## src/rtl/address_decoder_driver.sv

```systemverilog
// Registered 4-bit address to 15-line one-hot select driver.
// Each accepted address drives its select line for HOLD_CYCLES, then all
// selects stay low for GAP_CYCLES before the next address can be taken.
// When no external request is pending, auto-scan can launch addresses 0..14 in turn.
module address_decoder_driver #(
  parameter int unsigned HOLD_CYCLES = 4,
  parameter int unsigned GAP_CYCLES  = 1
) (
  input  logic        clk,
  input  logic        rst,
  input  logic [3:0]  AddrIn,
  input  logic        AddrValid,
  input  logic        ScanEn,
  output logic        AddrReady,
  output logic [14:0] SelOut,
  output logic        SelActive,
  output logic [3:0]  CurAddr,
  output logic        AddrErr,
  output logic        Done
);

  localparam int unsigned CntMax = (HOLD_CYCLES > GAP_CYCLES) ? HOLD_CYCLES : GAP_CYCLES;
  localparam int unsigned CntW   = $clog2(CntMax + 1);
  localparam logic [CntW-1:0] HoldLoad = CntW'(HOLD_CYCLES - 1);
  localparam logic [CntW-1:0] GapLoad  = CntW'(GAP_CYCLES - 1);
  localparam logic [CntW-1:0] CntOne   = CntW'(1);

  typedef enum logic [1:0] {StIdle, StHold, StGap} state_e;

  state_e          state_q, state_d;
  logic [CntW-1:0] cnt_q, cnt_d;
  logic [3:0]      cur_addr_q, cur_addr_d;
  logic [3:0]      scan_addr_q, scan_addr_d;
  logic [14:0]     sel_q, sel_d;
  logic            sel_active_q, sel_active_d;
  logic            ready_q, ready_d;
  logic            err_q, err_d;
  logic            done_q, done_d;
  logic            launch;
  logic [3:0]      launch_addr;

  // Address 0 maps to the top line; 1..14 map to lines 0..13; 15 maps to nothing.
  function automatic logic [14:0] decode(input logic [3:0] addr);
    logic [14:0] sel;
    sel = '0;
    if (addr == 4'd0) begin
      sel[14] = 1'b1;
    end else if (addr != 4'hF) begin
      sel[addr - 4'd1] = 1'b1;
    end
    return sel;
  endfunction

  // Next-state logic: handshake/scan launch, hold and gap countdowns.
  always_comb begin
    state_d      = state_q;
    cnt_d        = cnt_q;
    cur_addr_d   = cur_addr_q;
    scan_addr_d  = scan_addr_q;
    sel_d        = sel_q;
    sel_active_d = sel_active_q;
    ready_d      = ready_q;
    err_d        = 1'b0;
    done_d       = 1'b0;
    launch       = 1'b0;
    launch_addr  = scan_addr_q;

    case (state_q)
      StIdle: begin
        if (AddrValid) begin
          // External request wins over scan; the scan pointer does not move.
          if (AddrIn == 4'hF) begin
            err_d = 1'b1;
          end else begin
            launch      = 1'b1;
            launch_addr = AddrIn;
          end
        end else if (ScanEn) begin
          launch      = 1'b1;
          launch_addr = scan_addr_q;
          scan_addr_d = (scan_addr_q == 4'd14) ? 4'd0 : scan_addr_q + 4'd1;
        end
      end
      StHold: begin
        if (cnt_q == '0) begin
          state_d      = StGap;
          cnt_d        = GapLoad;
          sel_d        = '0;
          sel_active_d = 1'b0;
          // A single-cycle gap is also the last gap cycle.
          done_d       = (GapLoad == '0);
        end else begin
          cnt_d = cnt_q - CntOne;
        end
      end
      StGap: begin
        if (cnt_q == '0) begin
          state_d = StIdle;
          ready_d = 1'b1;
        end else begin
          cnt_d  = cnt_q - CntOne;
          done_d = (cnt_q == CntOne);
        end
      end
      default: begin
        state_d      = StIdle;
        cnt_d        = '0;
        sel_d        = '0;
        sel_active_d = 1'b0;
        ready_d      = 1'b1;
      end
    endcase

    if (launch) begin
      state_d      = StHold;
      cnt_d        = HoldLoad;
      cur_addr_d   = launch_addr;
      sel_d        = decode(launch_addr);
      sel_active_d = 1'b1;
      ready_d      = 1'b0;
    end
  end

  // State and output registers; reset clears the select bus without a clock edge.
  always_ff @(posedge clk or posedge rst) begin
    if (rst) begin
      state_q      <= StIdle;
      cnt_q        <= '0;
      cur_addr_q   <= 4'd0;
      scan_addr_q  <= 4'd0;
      sel_q        <= '0;
      sel_active_q <= 1'b0;
      ready_q      <= 1'b1;
      err_q        <= 1'b0;
      done_q       <= 1'b0;
    end else begin
      state_q      <= state_d;
      cnt_q        <= cnt_d;
      cur_addr_q   <= cur_addr_d;
      scan_addr_q  <= scan_addr_d;
      sel_q        <= sel_d;
      sel_active_q <= sel_active_d;
      ready_q      <= ready_d;
      err_q        <= err_d;
      done_q       <= done_d;
    end
  end

  assign AddrReady = ready_q;
  assign SelOut    = sel_q;
  assign SelActive = sel_active_q;
  assign CurAddr   = cur_addr_q;
  assign AddrErr   = err_q;
  assign Done      = done_q;

endmodule

```

## config.mk

```make
export PLATFORM = asap7
export DESIGN_NAME = address_decoder_driver
export DESIGN_NICKNAME = d
export VERILOG_FILES = /design/src/rtl/address_decoder_driver.sv
export SDC_FILE = /design/constraint.sdc
export NUM_CORES = 1
export LEC_CHECK = 0
export ABC_AREA = 1
export BUFFER_PORTS_ARGS = -buffer_cell BUFx2_ASAP7_75t_R
export CORE_MARGIN = 3
export CORE_UTILIZATION = 50
export CORNER = TC
export CTS_CLUSTER_SIZE = 16
export DETAILED_ROUTE_END_ITERATION = 16
export GPL_TIMING_DRIVEN = 0
export PLACE_DENSITY = 0.72
export SETUP_SLACK_MARGIN = 40.0
export SYNTH_ARGS = -nofsm -noshare
export SYNTH_HDL_FRONTEND = slang
export SYNTH_SLANG_ARGS = --single-unit
```

## constraint.sdc

```tcl
# times in ps, capacitances in fF
create_clock -name clk -period 340 [get_ports clk]
set_input_delay 17 -clock clk [delete_from_list [all_inputs] [get_ports clk]]
set_output_delay 17 -clock clk [all_outputs]
set_load 0.5 [all_outputs]
```

## Word-level counts from Yosys, hierarchy flattened

Index checks and enable logic that the tools add are counted.

| word-level totals | value |
|---|---|
| register bits after elaboration | 32 |
| input bits | 8 |
| output and inout port bits | 23 |
| logic and storage cells | 74 |

| operators by class | value |
|---|---|
| add/subtract/negate cells | 3 |
| magnitude comparators | 2 |
| equality and inequality tests | 12 |
| muxes and demuxes | 36 |
| bitwise operators | 1 |
| reductions and logical operators | 11 |

Operators with widths:

| cell | count |
|---|---|
| $mux W15 | 3 |
| $pmux W15 S2 | 1 |
| $mux W4 | 4 |
| $mux W1 | 15 |
| $mux W14 | 1 |
| $mux W3 | 3 |
| $ne A3 B3 Y1 const B | 3 |
| $pmux W3 S3 | 1 |
| $eq A4 B4 Y1 const B | 2 |
| $mux W2 | 3 |
| $pmux W1 S2 | 3 |
| $pmux W2 S3 | 1 |
| $reduce_and A2 Y1 | 3 |
| $reduce_and A3 Y1 | 2 |
| $lt A4 B5 Y1 const B | 1 |
| $add A4 B1 Y4 const B | 1 |
| $demux W1 S4 | 1 |
| $ge A4 B1 Y1 const B | 1 |
| $logic_not A4 Y1 | 1 |
| $ne A2 B1 Y1 const B | 2 |
| $ne A4 B4 Y1 const B | 1 |
| $reduce_or A2 Y1 | 2 |
| $sub A4 B1 Y4 const B | 1 |
| $eq A3 B1 Y1 const B | 1 |
| 8 further kinds | 8 |

## Longest topological paths before layout

Gate-level depths: netlist of run 1.

| depth | value |
|---|---|
| word-level depth | 12 |
| mapped depth | 10 |

## Worst setup path after synthesis of run 1

OpenSTA, ideal clock, no wires.

| path | value |
|---|---|
| kind | register -> register |
| start point | register state_q[0] |
| end point | register sel_q[1] (netlist: SelOut[1]) |
| library setup time | 26.7 ps |
| arrival time | 252.2 ps |
| required time | 313.3 ps |
| slack | 61.1 ps |
| cell stages (with the launch flop) | 11 |
| buffers on the path | 3 |
| cells stage by stage | DFFASRHQNx1 > BUFx6f > NAND3x2 > INVx1 > OAI21x1 > NAND2x2 > BUFx6f > OAI21x1 > BUFx6f > NAND2x1 > OAI21x1 |

| on the way | value |
|---|---|
| word-level cells in the longest chain between the ends | 10 |

RTL lines:

| what | RTL line | RTL |
|---|---|---|
| start: declaration | 30 | `state_e state_q, state_d;` |
| start signal: assignment | 127 | `state_q <= StIdle;` |
| start signal: assignment | 137 | `state_q <= state_d;` |
| $logic_not A2 Y1 | 68 | `case (state_q)` |
| $mux W4 | 68 |  |
| $sub A4 B1 Y4 | 49 | `sel[addr - 4'd1] = 1'b1;` |
| $lt A4 B5 Y1 (implied by the code) / $ge A4 B1 Y1 (equally long branches) | 49 |  |
| $logic_and A1 B1 Y1 (implied by the code) | 49 |  |
| $mux W1 (implied by the code) | 49 |  |
| $demux W1 S4 | 49 |  |
| $mux W15 | 48 | `end else if (addr != 4'hF) begin` |
| $mux W14 | 46 | `if (addr == 4'd0) begin` |
| $mux W15 | 114 | `if (launch) begin` |
| end signal: assignment | 141 | `sel_q <= sel_d;` |
| end: declaration | 34 | `logic [14:0] sel_q, sel_d;` |

Several ways; a longest one is shown, not always the timed one.
A chain may end at the register's enable or synchronous reset.

## Worst setup path after layout of run 1

| path | value |
|---|---|
| start point | register state_q[0] |
| end point | register sel_q[5] (netlist: SelOut[5]) |

Same word-level chain as after synthesis.

==> results of run 1 <==
-- metal layers --
layer	GRT usage, %	up-vias
M5	1.34	0
M3	6.65	65
M4	1.83	23
M7	0	-
M6	0	0
M2	7.14	951
M1	-	711
-- cell usage after synthesis --
library cell   n  area share [%]
INVx1         40             6.7
DFFASRHQNx1   32              46
NAND2x1       26             8.7
OAI21x1       23              10
AO21x1         8             2.7
OR3x1          8             2.7
AND3x1         6             2.0
NOR2x1         6             2.0
OA21x2         5             1.9
AND2x2         4             1.3
BUFx6f         4             2.2
NAND2x2        4             2.2
AO32x1         3             1.3
INVx2          3            0.67
AOI21x1        2            0.89
OR4x1          2            0.78
OR5x1          2            0.89
XOR2x2         2             1.2
AND4x1         1            0.39
AND4x2         1            0.44
AO22x1         1            0.50
BUFx4f         1            0.44
INVx3          1            0.28
NAND3x1        1            0.61
NAND3x2        1             1.1
NOR2x2         1            0.56
NOR3x1         1            0.61
OR2x2          1            0.33
TIEHIx1        1            0.17
-- through the flow --
step                      hold WS, ps  total power [W]  std cells  setup WS [ps]  instance area (sq um)
after global placement           57.9         0.000551        302           40.8                   31.3
after detailed placement         58.7         0.000553        302           38.4                   31.3
after CTS                        19.5         0.000617        310           40.0                   31.9
final                            21.0         0.000624        313           49.1                   32.2
after global routing             17.8         0.000657        313           39.8                   32.2
after floorplan                  56.0         0.000485        222           61.1                   27.6
-- worst reg2reg max path: stages, from the launching register on --
cell and delay (ps):
DFFASRHQNx1 62, BUFx6f 25, AND4x2 48, INVx3 16
NAND2x2 16, INVx2 15, BUFx4f 28, OR3x1 43
OAI21x1 18
-- power breakdown --
part           switching, W   total, W  internal (W)
registers         0.0000293   0.000189      0.000160
logic              0.000214   0.000369      0.000156
clock network     0.0000350  0.0000655     0.0000304
total              0.000278   0.000624      0.000346
-- layout make-up --
| cell class | count | area (sq um) |
|---|---|---|
| Inverter | 44 | 2.01 |
| Sequential cell | 32 | 12.1 |
| Multi-Input combinational cell | 109 | 11.4 |
| Tap cell | 50 | 1.46 |
| Fill cell | 278 | 16.3 |
| Timing Repair Buffer | 33 | 2.45 |
| Tie cell | 32 | 1.40 |
| Buffer | 5 | 0.700 |
| Clock buffer | 8 | 0.685 |
-- registers in the layout, indices dropped and copies added (netlist names) --
name,flops
AddrErr,1
AddrReady,1
CurAddr,4
Done,1
SelActive,1
SelOut,15
cnt_q,3
scan_addr_q,4
state_q,2
-- worst paths after layout --
path / start / to / slack [ps] / cells after the start
max reg2reg: state_q[0] / SelOut[5] / 49 / 8
min: ScanEn / scan_addr_q[0] / 21 / 4
max: state_q[0] / SelOut[5] / 49 / 8
min in group asynchronous: rst / scan_addr_q[3] / 28 / 2
max in group asynchronous: rst / AddrReady / 203 / 2
min reg2reg: CurAddr[3] / CurAddr[3] / 57 / 1
-- what timing repair did --
action | 4_1_cts | 5_1_grt
setup endpoints to repair | 0 | 10
gates resized for setup | 0 | 2
setup buffers | 0 | 2
-- cells by family after synthesis --
group,Yosys count
flip-flops,32
other,1
AO/OA/AOI/OAI,42
buffers and inverters,49
AND/OR/NAND/NOR,65
XOR/XNOR,2
==> summary.txt, run 1 <==
ANT nets after route - 0
Core Util, Final - 66.5%
Crit. End Element - register
Clock Latency Late Sink - 50 ps
period utilisation layout - 85.6%
vias in the first global route - 1,641
crit path DAT - 322 ps
M4 wire len - 41 um
Slew headroom - 14.7%
Max VDD drop - 4600 uV
# Max-Cap Violations - 0
Final GP Congestion - 0.504
Cells after Synth - 191
CTS Sinks - 32
CP top delay family - simple AND/OR/NAND/NOR gates
largest family of logic cells by synthesized area - simple AND/OR/NAND/NOR gates
leading cell type in the layout, fill and taps excluded - INVx1
Iter 0 DRT Violations - 46
row cnt - 25
WL/cell - 1.54 um
setup TNS - 0 ps
routed wire length - 483 um
core area - 48.5 sq um
H-Tree Depth - 2
Distinct cells, synth - 29
xor/xnor cell area share of the yosys netlist - 1.22%
Setup-failing EPs final - 0
Tot GR Track Use - 3.47%
Clock Tree Buf Depth - 2
CTS buffer count - 5
FF+latch count, synth - 32
gr ovfl total - 0
CP max-delay cell - DFFASRHQNx1
CP Cell Sequence - BUFx6f, AND4x2, INVx3, NAND2x2, INVx2, BUFx4f, OR3x1, OAI21x1
IO Pins - 31
PD cells - 19,400 nW/um^2
Adder-Cell Fraction of Synth Area - 0%
global-route wire length before repair - 795 um
hold crit path type - in -> reg
# port buffers - 30
M3 Routed Length - 238 um
status - finished clean
synthesis warning total - 1
sequential area share after synthesis - 46.2%
Mapped Avg Cell Area - 0.137 sq um
crit-path max FO - 10
Area Overhead vs Synth - 22.7%
HPWL after detailed placement - 394 um
Starting Density - 54.2%
Highest Clock Rate - 3.44 GHz
Max Slew Vio Count - 0
Final nets - 270
Setup CP Type - reg -> reg
Largest stage delay, worst path - 62 ps
compound-cell area share of the yosys netlist - 17.5%
CP Launch Type - register
Setup Skew - 4.78 ps
M2 WL - 179 um
DR vias - 1,750
worst path required time - 371 ps
CTS clk-pin slew, worst paths - 28 ps
DR vias/cell - 5.59
pin count of the biggest net entering global routing - 33
share of layout cells above drive strength 1 - 26.6%
worst path buffer plus inverter count - 4
CTS tree - built
Die Y-Extent - 13.2 um
synthesized area - 26.3 sq um
P_leak - 21.4 nW
CTS root buffer - BUFx2
Period minus WS final - 291 ps
DR DRC count - 0
Hold Violations, Final - 0
Top Layer Used - M5
detailed-router iteration count before antenna repair - 2
DIE AREA - 175 sq um
die width - 13.2 um
cts hold-fix bufs - 0
Worst Max-Slew Pin Slew - 273 ps
n_diodes - 0
post-synthesis simple-gate area fraction - 24.6%
RSZ-0062 raised after global routing - yes
commonest non-fill, non-tap cells in the layout - INVx1 (39), BUFx2 (37), DFFASRHQNx1 (32), TIEHIx1 (32), NAND2x1 (26)
Power figures use the tool's default switching activity.
==> inputs of run 2 (changes only) <==
--- a/config.mk
+++ b/config.mk
@@ -8,12 +8,12 @@
 export ABC_AREA = 1
 export BUFFER_PORTS_ARGS = -buffer_cell BUFx2_ASAP7_75t_R
 export CORE_MARGIN = 3
-export CORE_UTILIZATION = 50
+export CORE_UTILIZATION = 40
 export CORNER = TC
 export CTS_CLUSTER_SIZE = 16
 export DETAILED_ROUTE_END_ITERATION = 16
 export GPL_TIMING_DRIVEN = 0
-export PLACE_DENSITY = 0.72
+export PLACE_DENSITY = 0.6
 export SETUP_SLACK_MARGIN = 40.0
 export SYNTH_ARGS = -nofsm -noshare
 export SYNTH_HDL_FRONTEND = slang
==> summary.txt, run 2 (synthesis gave the netlist of run 1 again) <==
capturing point of the worst reg2reg path - SelOut[9]
DIE AREA - 199 sq um
Sw Share - 44.8%
Reg2Reg Setup Slack - 53 ps
CTS buffer count - 5
Period minus WS final - 287 ps
Worst Hold End - scan_addr_q[0]
CP Cell Sequence - BUFx6f, AND4x2, INVx3, NAND2x2, INVx2, BUFx4f, OR3x1, OAI21x1
die width - 14.1 um
CTS root buffer - BUFx2
min-delay src - ScanEn
crit-path max FO - 10
Area Overhead vs Synth - 23.3%
Final GP Congestion - 0.523
max reg flops - 15
CTS Sinks - 32
Worst Max-Slew Pin Slew - 275 ps
Iter 0 DRT Violations - 30
detailed-router iteration count before antenna repair - 2
hold path depth - 4
n_diodes - 0
CTS tree - built
IO Pins - 31
Max VDD drop - 3970 uV
routed wire length - 502 um
Clock Tree Buf Depth - 2
status - finished clean
Largest stage delay, worst path - 63 ps
Setup-failing EPs final - 0
worst r2r src - state_q[0]
Combinational Power Share - 58.8%
Design Area, Final - 32.4 sq um
Clock power frac - 10.7%
ANT nets after route - 0
Max Slew Vio Count - 0
Final nets - 269
DR vias/cell - 5.42
gr ovfl total - 0
global-route wire length before repair - 827 um
DR DRC count - 0
CTS clk-pin slew, worst paths - 30 ps
crit path DAT - 319 ps
Reg power frac - 30.5%
Starting Density - 41.7%
worst path required time - 372 ps
Internal Pwr Total - 0.000341 W
Slew headroom - 14.0%
row cnt - 29
# Max-Cap Violations - 0
DP Area - 31.5 sq um
Setup CP Type - reg -> reg
placed cells - 310
post-route setup slack - 52.9 ps
CP max-delay cell - DFFASRHQNx1
vias in the first global route - 1,710
pin count of the biggest net entering global routing - 33
Cell Count, Final, Fillers Out - 319
Post-Place Worst Slack - 38.2 ps
HPWL after detailed placement - 400 um
Tot GR Track Use - 3.27%
PD cells - 19,100 nW/um^2
Setup Skew - 4.59 ps
Hold Worst Slack - 18.7 ps
WL/cell - 1.57 um
Highest Clock Rate - 3.48 GHz
P_leak - 21.4 nW
Clock Latency Late Sink - 51 ps
H-Tree Depth - 2
Crit. End Element - register
leading cell type in the layout, fill and taps excluded - INVx1
RSZ-0062 raised after global routing - no
period utilisation layout - 84.5%
setup TNS - 0 ps
commonest non-fill, non-tap cells in the layout - INVx1 (40), BUFx2 (36), DFFASRHQNx1 (32), TIEHIx1 (32), NAND2x1 (25)
CP Launch Type - register
path depth of the worst reg2reg path - 8
Die Y-Extent - 14.1 um
DR vias - 1,729
NetSw - 0.000277 W
# port buffers - 30
share of layout cells above drive strength 1 - 26.1%
hold crit path type - in -> reg
core area - 63.0 sq um
Hold Violations, Final - 0
==> run 2: through the flow <==
step | util, % | power (W)
after detailed placement | 50.0 | 0.000554
after global placement | 50.0 | 0.000553
after global routing | 51.4 | 0.000651
final | 51.4 | 0.000617
after floorplan | - | 0.000485
after CTS | 51.1 | 0.000624
==> run 2: critical path, delay by kind of cell, from the launching register on <==
family                 cells  cell delay (ps)
AO/OA/AOI/OAI              1               18
buffers and inverters      4               82
flip-flops                 1               63
AND/OR/NAND/NOR            3              104
==> run 2: worst max-delay path by stage <==
stage | from | endpoint | slack, ps | depth (start not counted)
2_1_floorplan | state_q[0] | SelOut[1] | 61 | 10
3_3_place_gp | state_q[0] | SelOut[4] | 38 | 10
3_5_place_dp | state_q[0] | SelOut[6] | 38 | 10
4_1_cts | state_q[0] | SelOut[5] | 51 | 8
5_1_grt | state_q[0] | SelOut[6] | 41 | 8
6_report | state_q[0] | SelOut[9] | 53 | 8
==> run 2: what timing repair did <==
action	4_1_cts	5_1_grt
endpoints found under the setup margin	7	6
hold buffers	0	0
setup buffers	1	1
gates cloned	0	0
resized for setup	0	1
pin swaps	1	2
==> run 2: power by group through the flow <==
stage	sequential, W	combinational (W)	clock, W
final	0.000188	0.000363	0.0000659
after global routing	0.000191	0.000389	0.0000707
after CTS	0.000189	0.000368	0.0000675
after detailed placement	0.000192	0.000362	0
after global placement	0.000192	0.000361	0
after floorplan	0.000189	0.000297	0
==> run 2: per-layer routing <==
metal  wire length (um)  vias up  GRT usage [%]  part of all wire, %
M1                    -      709              -                    -
M2                  191      922           6.85                   38
M3                  237       72           6.21                   47
M4                   39       26           1.46                  7.8
M5                   32        0           1.43                  6.4
M6                    0        0              0                    0
M7                    0        -              0                    0
==> run 2: layout make-up <==
cell class,instances,area [sq um]
fillers,375,30.6
flip-flops and latches,32,12.1
multi-input cells,109,11.4
repair buffers,32,2.36
inverters,44,2.00
well taps,58,1.69
tie cells,32,1.40
plain buffers,5,0.700
clock buffers,7,0.642
==> inputs of run 3 (changes only) <==
--- a/config.mk
+++ b/config.mk
@@ -13,7 +13,7 @@
 export CTS_CLUSTER_SIZE = 16
 export DETAILED_ROUTE_END_ITERATION = 16
 export GPL_TIMING_DRIVEN = 0
-export PLACE_DENSITY = 0.6
+export PLACE_DENSITY = 0.62
 export SETUP_SLACK_MARGIN = 40.0
 export SYNTH_ARGS = -nofsm -noshare
 export SYNTH_HDL_FRONTEND = slang
==> constraint.sdc (replaced) <==
# times in ps, capacitances in fF
create_clock -name clk -period 230 [get_ports clk]
set_input_delay 11.5 -clock clk [delete_from_list [all_inputs] [get_ports clk]]
set_output_delay 11.5 -clock clk [all_outputs]
set_load 0.5 [all_outputs]
==> summary.txt, run 3 (synthesis gave the netlist of run 1 again) <==
global-route wire length before repair - 828 um
Setup-failing EPs final - 27
Starting Density - 41.7%
WL/cell - 1.53 um
CTS buffer count - 5
Post-Place Worst Slack - -65.3 ps
ANT nets after route - 0
H-Tree Depth - 2
commonest non-fill, non-tap cells in the layout - INVx1 (36), BUFx2 (36), DFFASRHQNx1 (32), TIEHIx1 (32), OAI21x1 (23)
Period minus WS final - 266 ps
path depth of the worst reg2reg path - 8
P_leak - 26.3 nW
Reg2Reg Setup Slack - -36 ps
crit-path max FO - 5
capturing point of the worst reg2reg path - SelOut[4]
worst r2r src - state_q[1]
Worst Hold End - AddrErr
crit path DAT - 300 ps
CP max-delay cell - DFFASRHQNx1
IO Pins - 31
CTS clk-pin slew, worst paths - 30 ps
worst path required time - 264 ps
Highest Clock Rate - 3.76 GHz
hold crit path type - in -> reg
Setup CP Type - reg -> reg
M3 Routed Length - 256 um
Clock Latency Late Sink - 50 ps
DR DRC count - 0
n_diodes - 0
Slew headroom - 13.9%
violated checks - setup timing
CP Cell Sequence - BUFx6f, NAND3x2, OAI21x1, NAND2x2, NAND2x2, XOR2x2, OAI21x1, OAI21x1
RSZ-0062 raised after global routing - yes
Area Overhead vs Synth - 35.3%
HPWL after detailed placement - 405 um
Final GP Congestion - 0.521
Design Area, Final - 35.5 sq um
gr ovfl total - 0
hold path depth - 4
detailed-router iteration count before antenna repair - 2
die width - 14.1 um
status - finished with violations
min-delay src - AddrIn[3]
pin count of the biggest net entering global routing - 33
max reg flops - 15
Max Slew Vio Count - 0
cell repeated most along the worst path - OAI21x1
DR vias - 1,822
worst path buffer plus inverter count - 1
Largest stage delay, worst path - 64 ps
DR vias/cell - 5.37
period utilisation layout - 116%
CTS tree - built
Worst Max-Slew Pin Slew - 276 ps
CP top delay family - flip-flops
Hold Violations, Final - 0
Clock Tree Buf Depth - 2
# port buffers - 30
CTS Sinks - 32
core area - 63.0 sq um
Die Y-Extent - 14.1 um
Max VDD drop - 8310 uV
Final nets - 288
setup TNS - -736 ps
row cnt - 29
Setup Skew - 4.13 ps
Iter 0 DRT Violations - 33
vias in the first global route - 1,706
CTS root buffer - BUFx2
M4 wire len - 35 um
Crit path depth - 8
DIE AREA - 199 sq um
Tot GR Track Use - 3.29%
routed wire length - 519 um
# Max-Cap Violations - 0
Crit. End Element - register
CP Launch Type - register
DP Area - 31.5 sq um
cts hold-fix bufs - 0
PD cells - 29,600 nW/um^2
share of layout cells above drive strength 1 - 36.7%
overall power - 0.00105 W
post-route setup slack - -36.2 ps
M2 WL - 205 um
[run 3: changes by cell type in the layout (fill, tap and decap cells not counted), sizes merged]
cell  delta
INV      +1
BUF     +19
[run 3: area by class of cell]
| class | count | area (sq um) |
|---|---|---|
| inverters | 44 | 2.10 |
| plain buffers | 5 | 0.729 |
| tie cells | 32 | 1.40 |
| clock inverters | 1 | 0.0729 |
| fillers | 348 | 27.5 |
| repair buffers | 51 | 4.72 |
| flip-flops and latches | 32 | 12.1 |
| clock buffers | 7 | 0.642 |
| multi-input cells | 109 | 12.0 |
| well taps | 58 | 1.69 |
[run 3: worst max path at each step]
stage                    start  slack, ps   endpoint
finish              state_q[1]        -36  SelOut[4]
floorplan           state_q[0]        -43  SelOut[1]
CTS                 state_q[1]        -35  SelOut[0]
global placement    state_q[0]        -66  SelOut[5]
global route        state_q[0]        -45  SelOut[0]
detailed placement  state_q[0]        -65  SelOut[0]
[run 3: worst register-to-register path, delay by kind of cell, from the launching register on]
family          cells  stage delay, ps
flops               1              64
simple gates        3              60
compound gates      3              59
xor+xnor            1              41
buf+inv             1              25
[run 3: per-stage QoR]
stage / utilization, % / instances / hold WS (ps)
final: 56.4 / 339 / 15.8
after global routing: 56.4 / 339 / 13.5
after CTS: 54.9 / 335 / 14.5
after detailed placement: 50.1 / 310 / 59.5
after global placement: 50.1 / 310 / 59.9
after floorplan: - / 222 / 48.9
[run 3: where the power goes]
part           switching [W]  internal, W  leakage, nW
combinational       0.000358     0.000311         20.4
sequential         0.0000441     0.000237         5.05
clock              0.0000567    0.0000462        0.793
total               0.000459     0.000594         26.3
[run 3: repair_timing]
| item | in CTS | in global routing |
|---|---|---|
| setup endpoints to repair | 29 | 31 |
| pin swaps | 21 | 6 |
| setup buffers | 17 | 4 |
| gates resized for setup | 15 | 13 |
| endpoints found under the hold margin | 0 | 0 |
[run 3: routing by layer]
layer  up-vias  share of wire (%)  track usage [%]
M2         996                 39             6.95
M6           0                  0                0
M4          23                6.7             1.48
M3          57                 49             6.40
M5           0                4.2             1.16
M1         746                  -                -
M7           -                  0                0
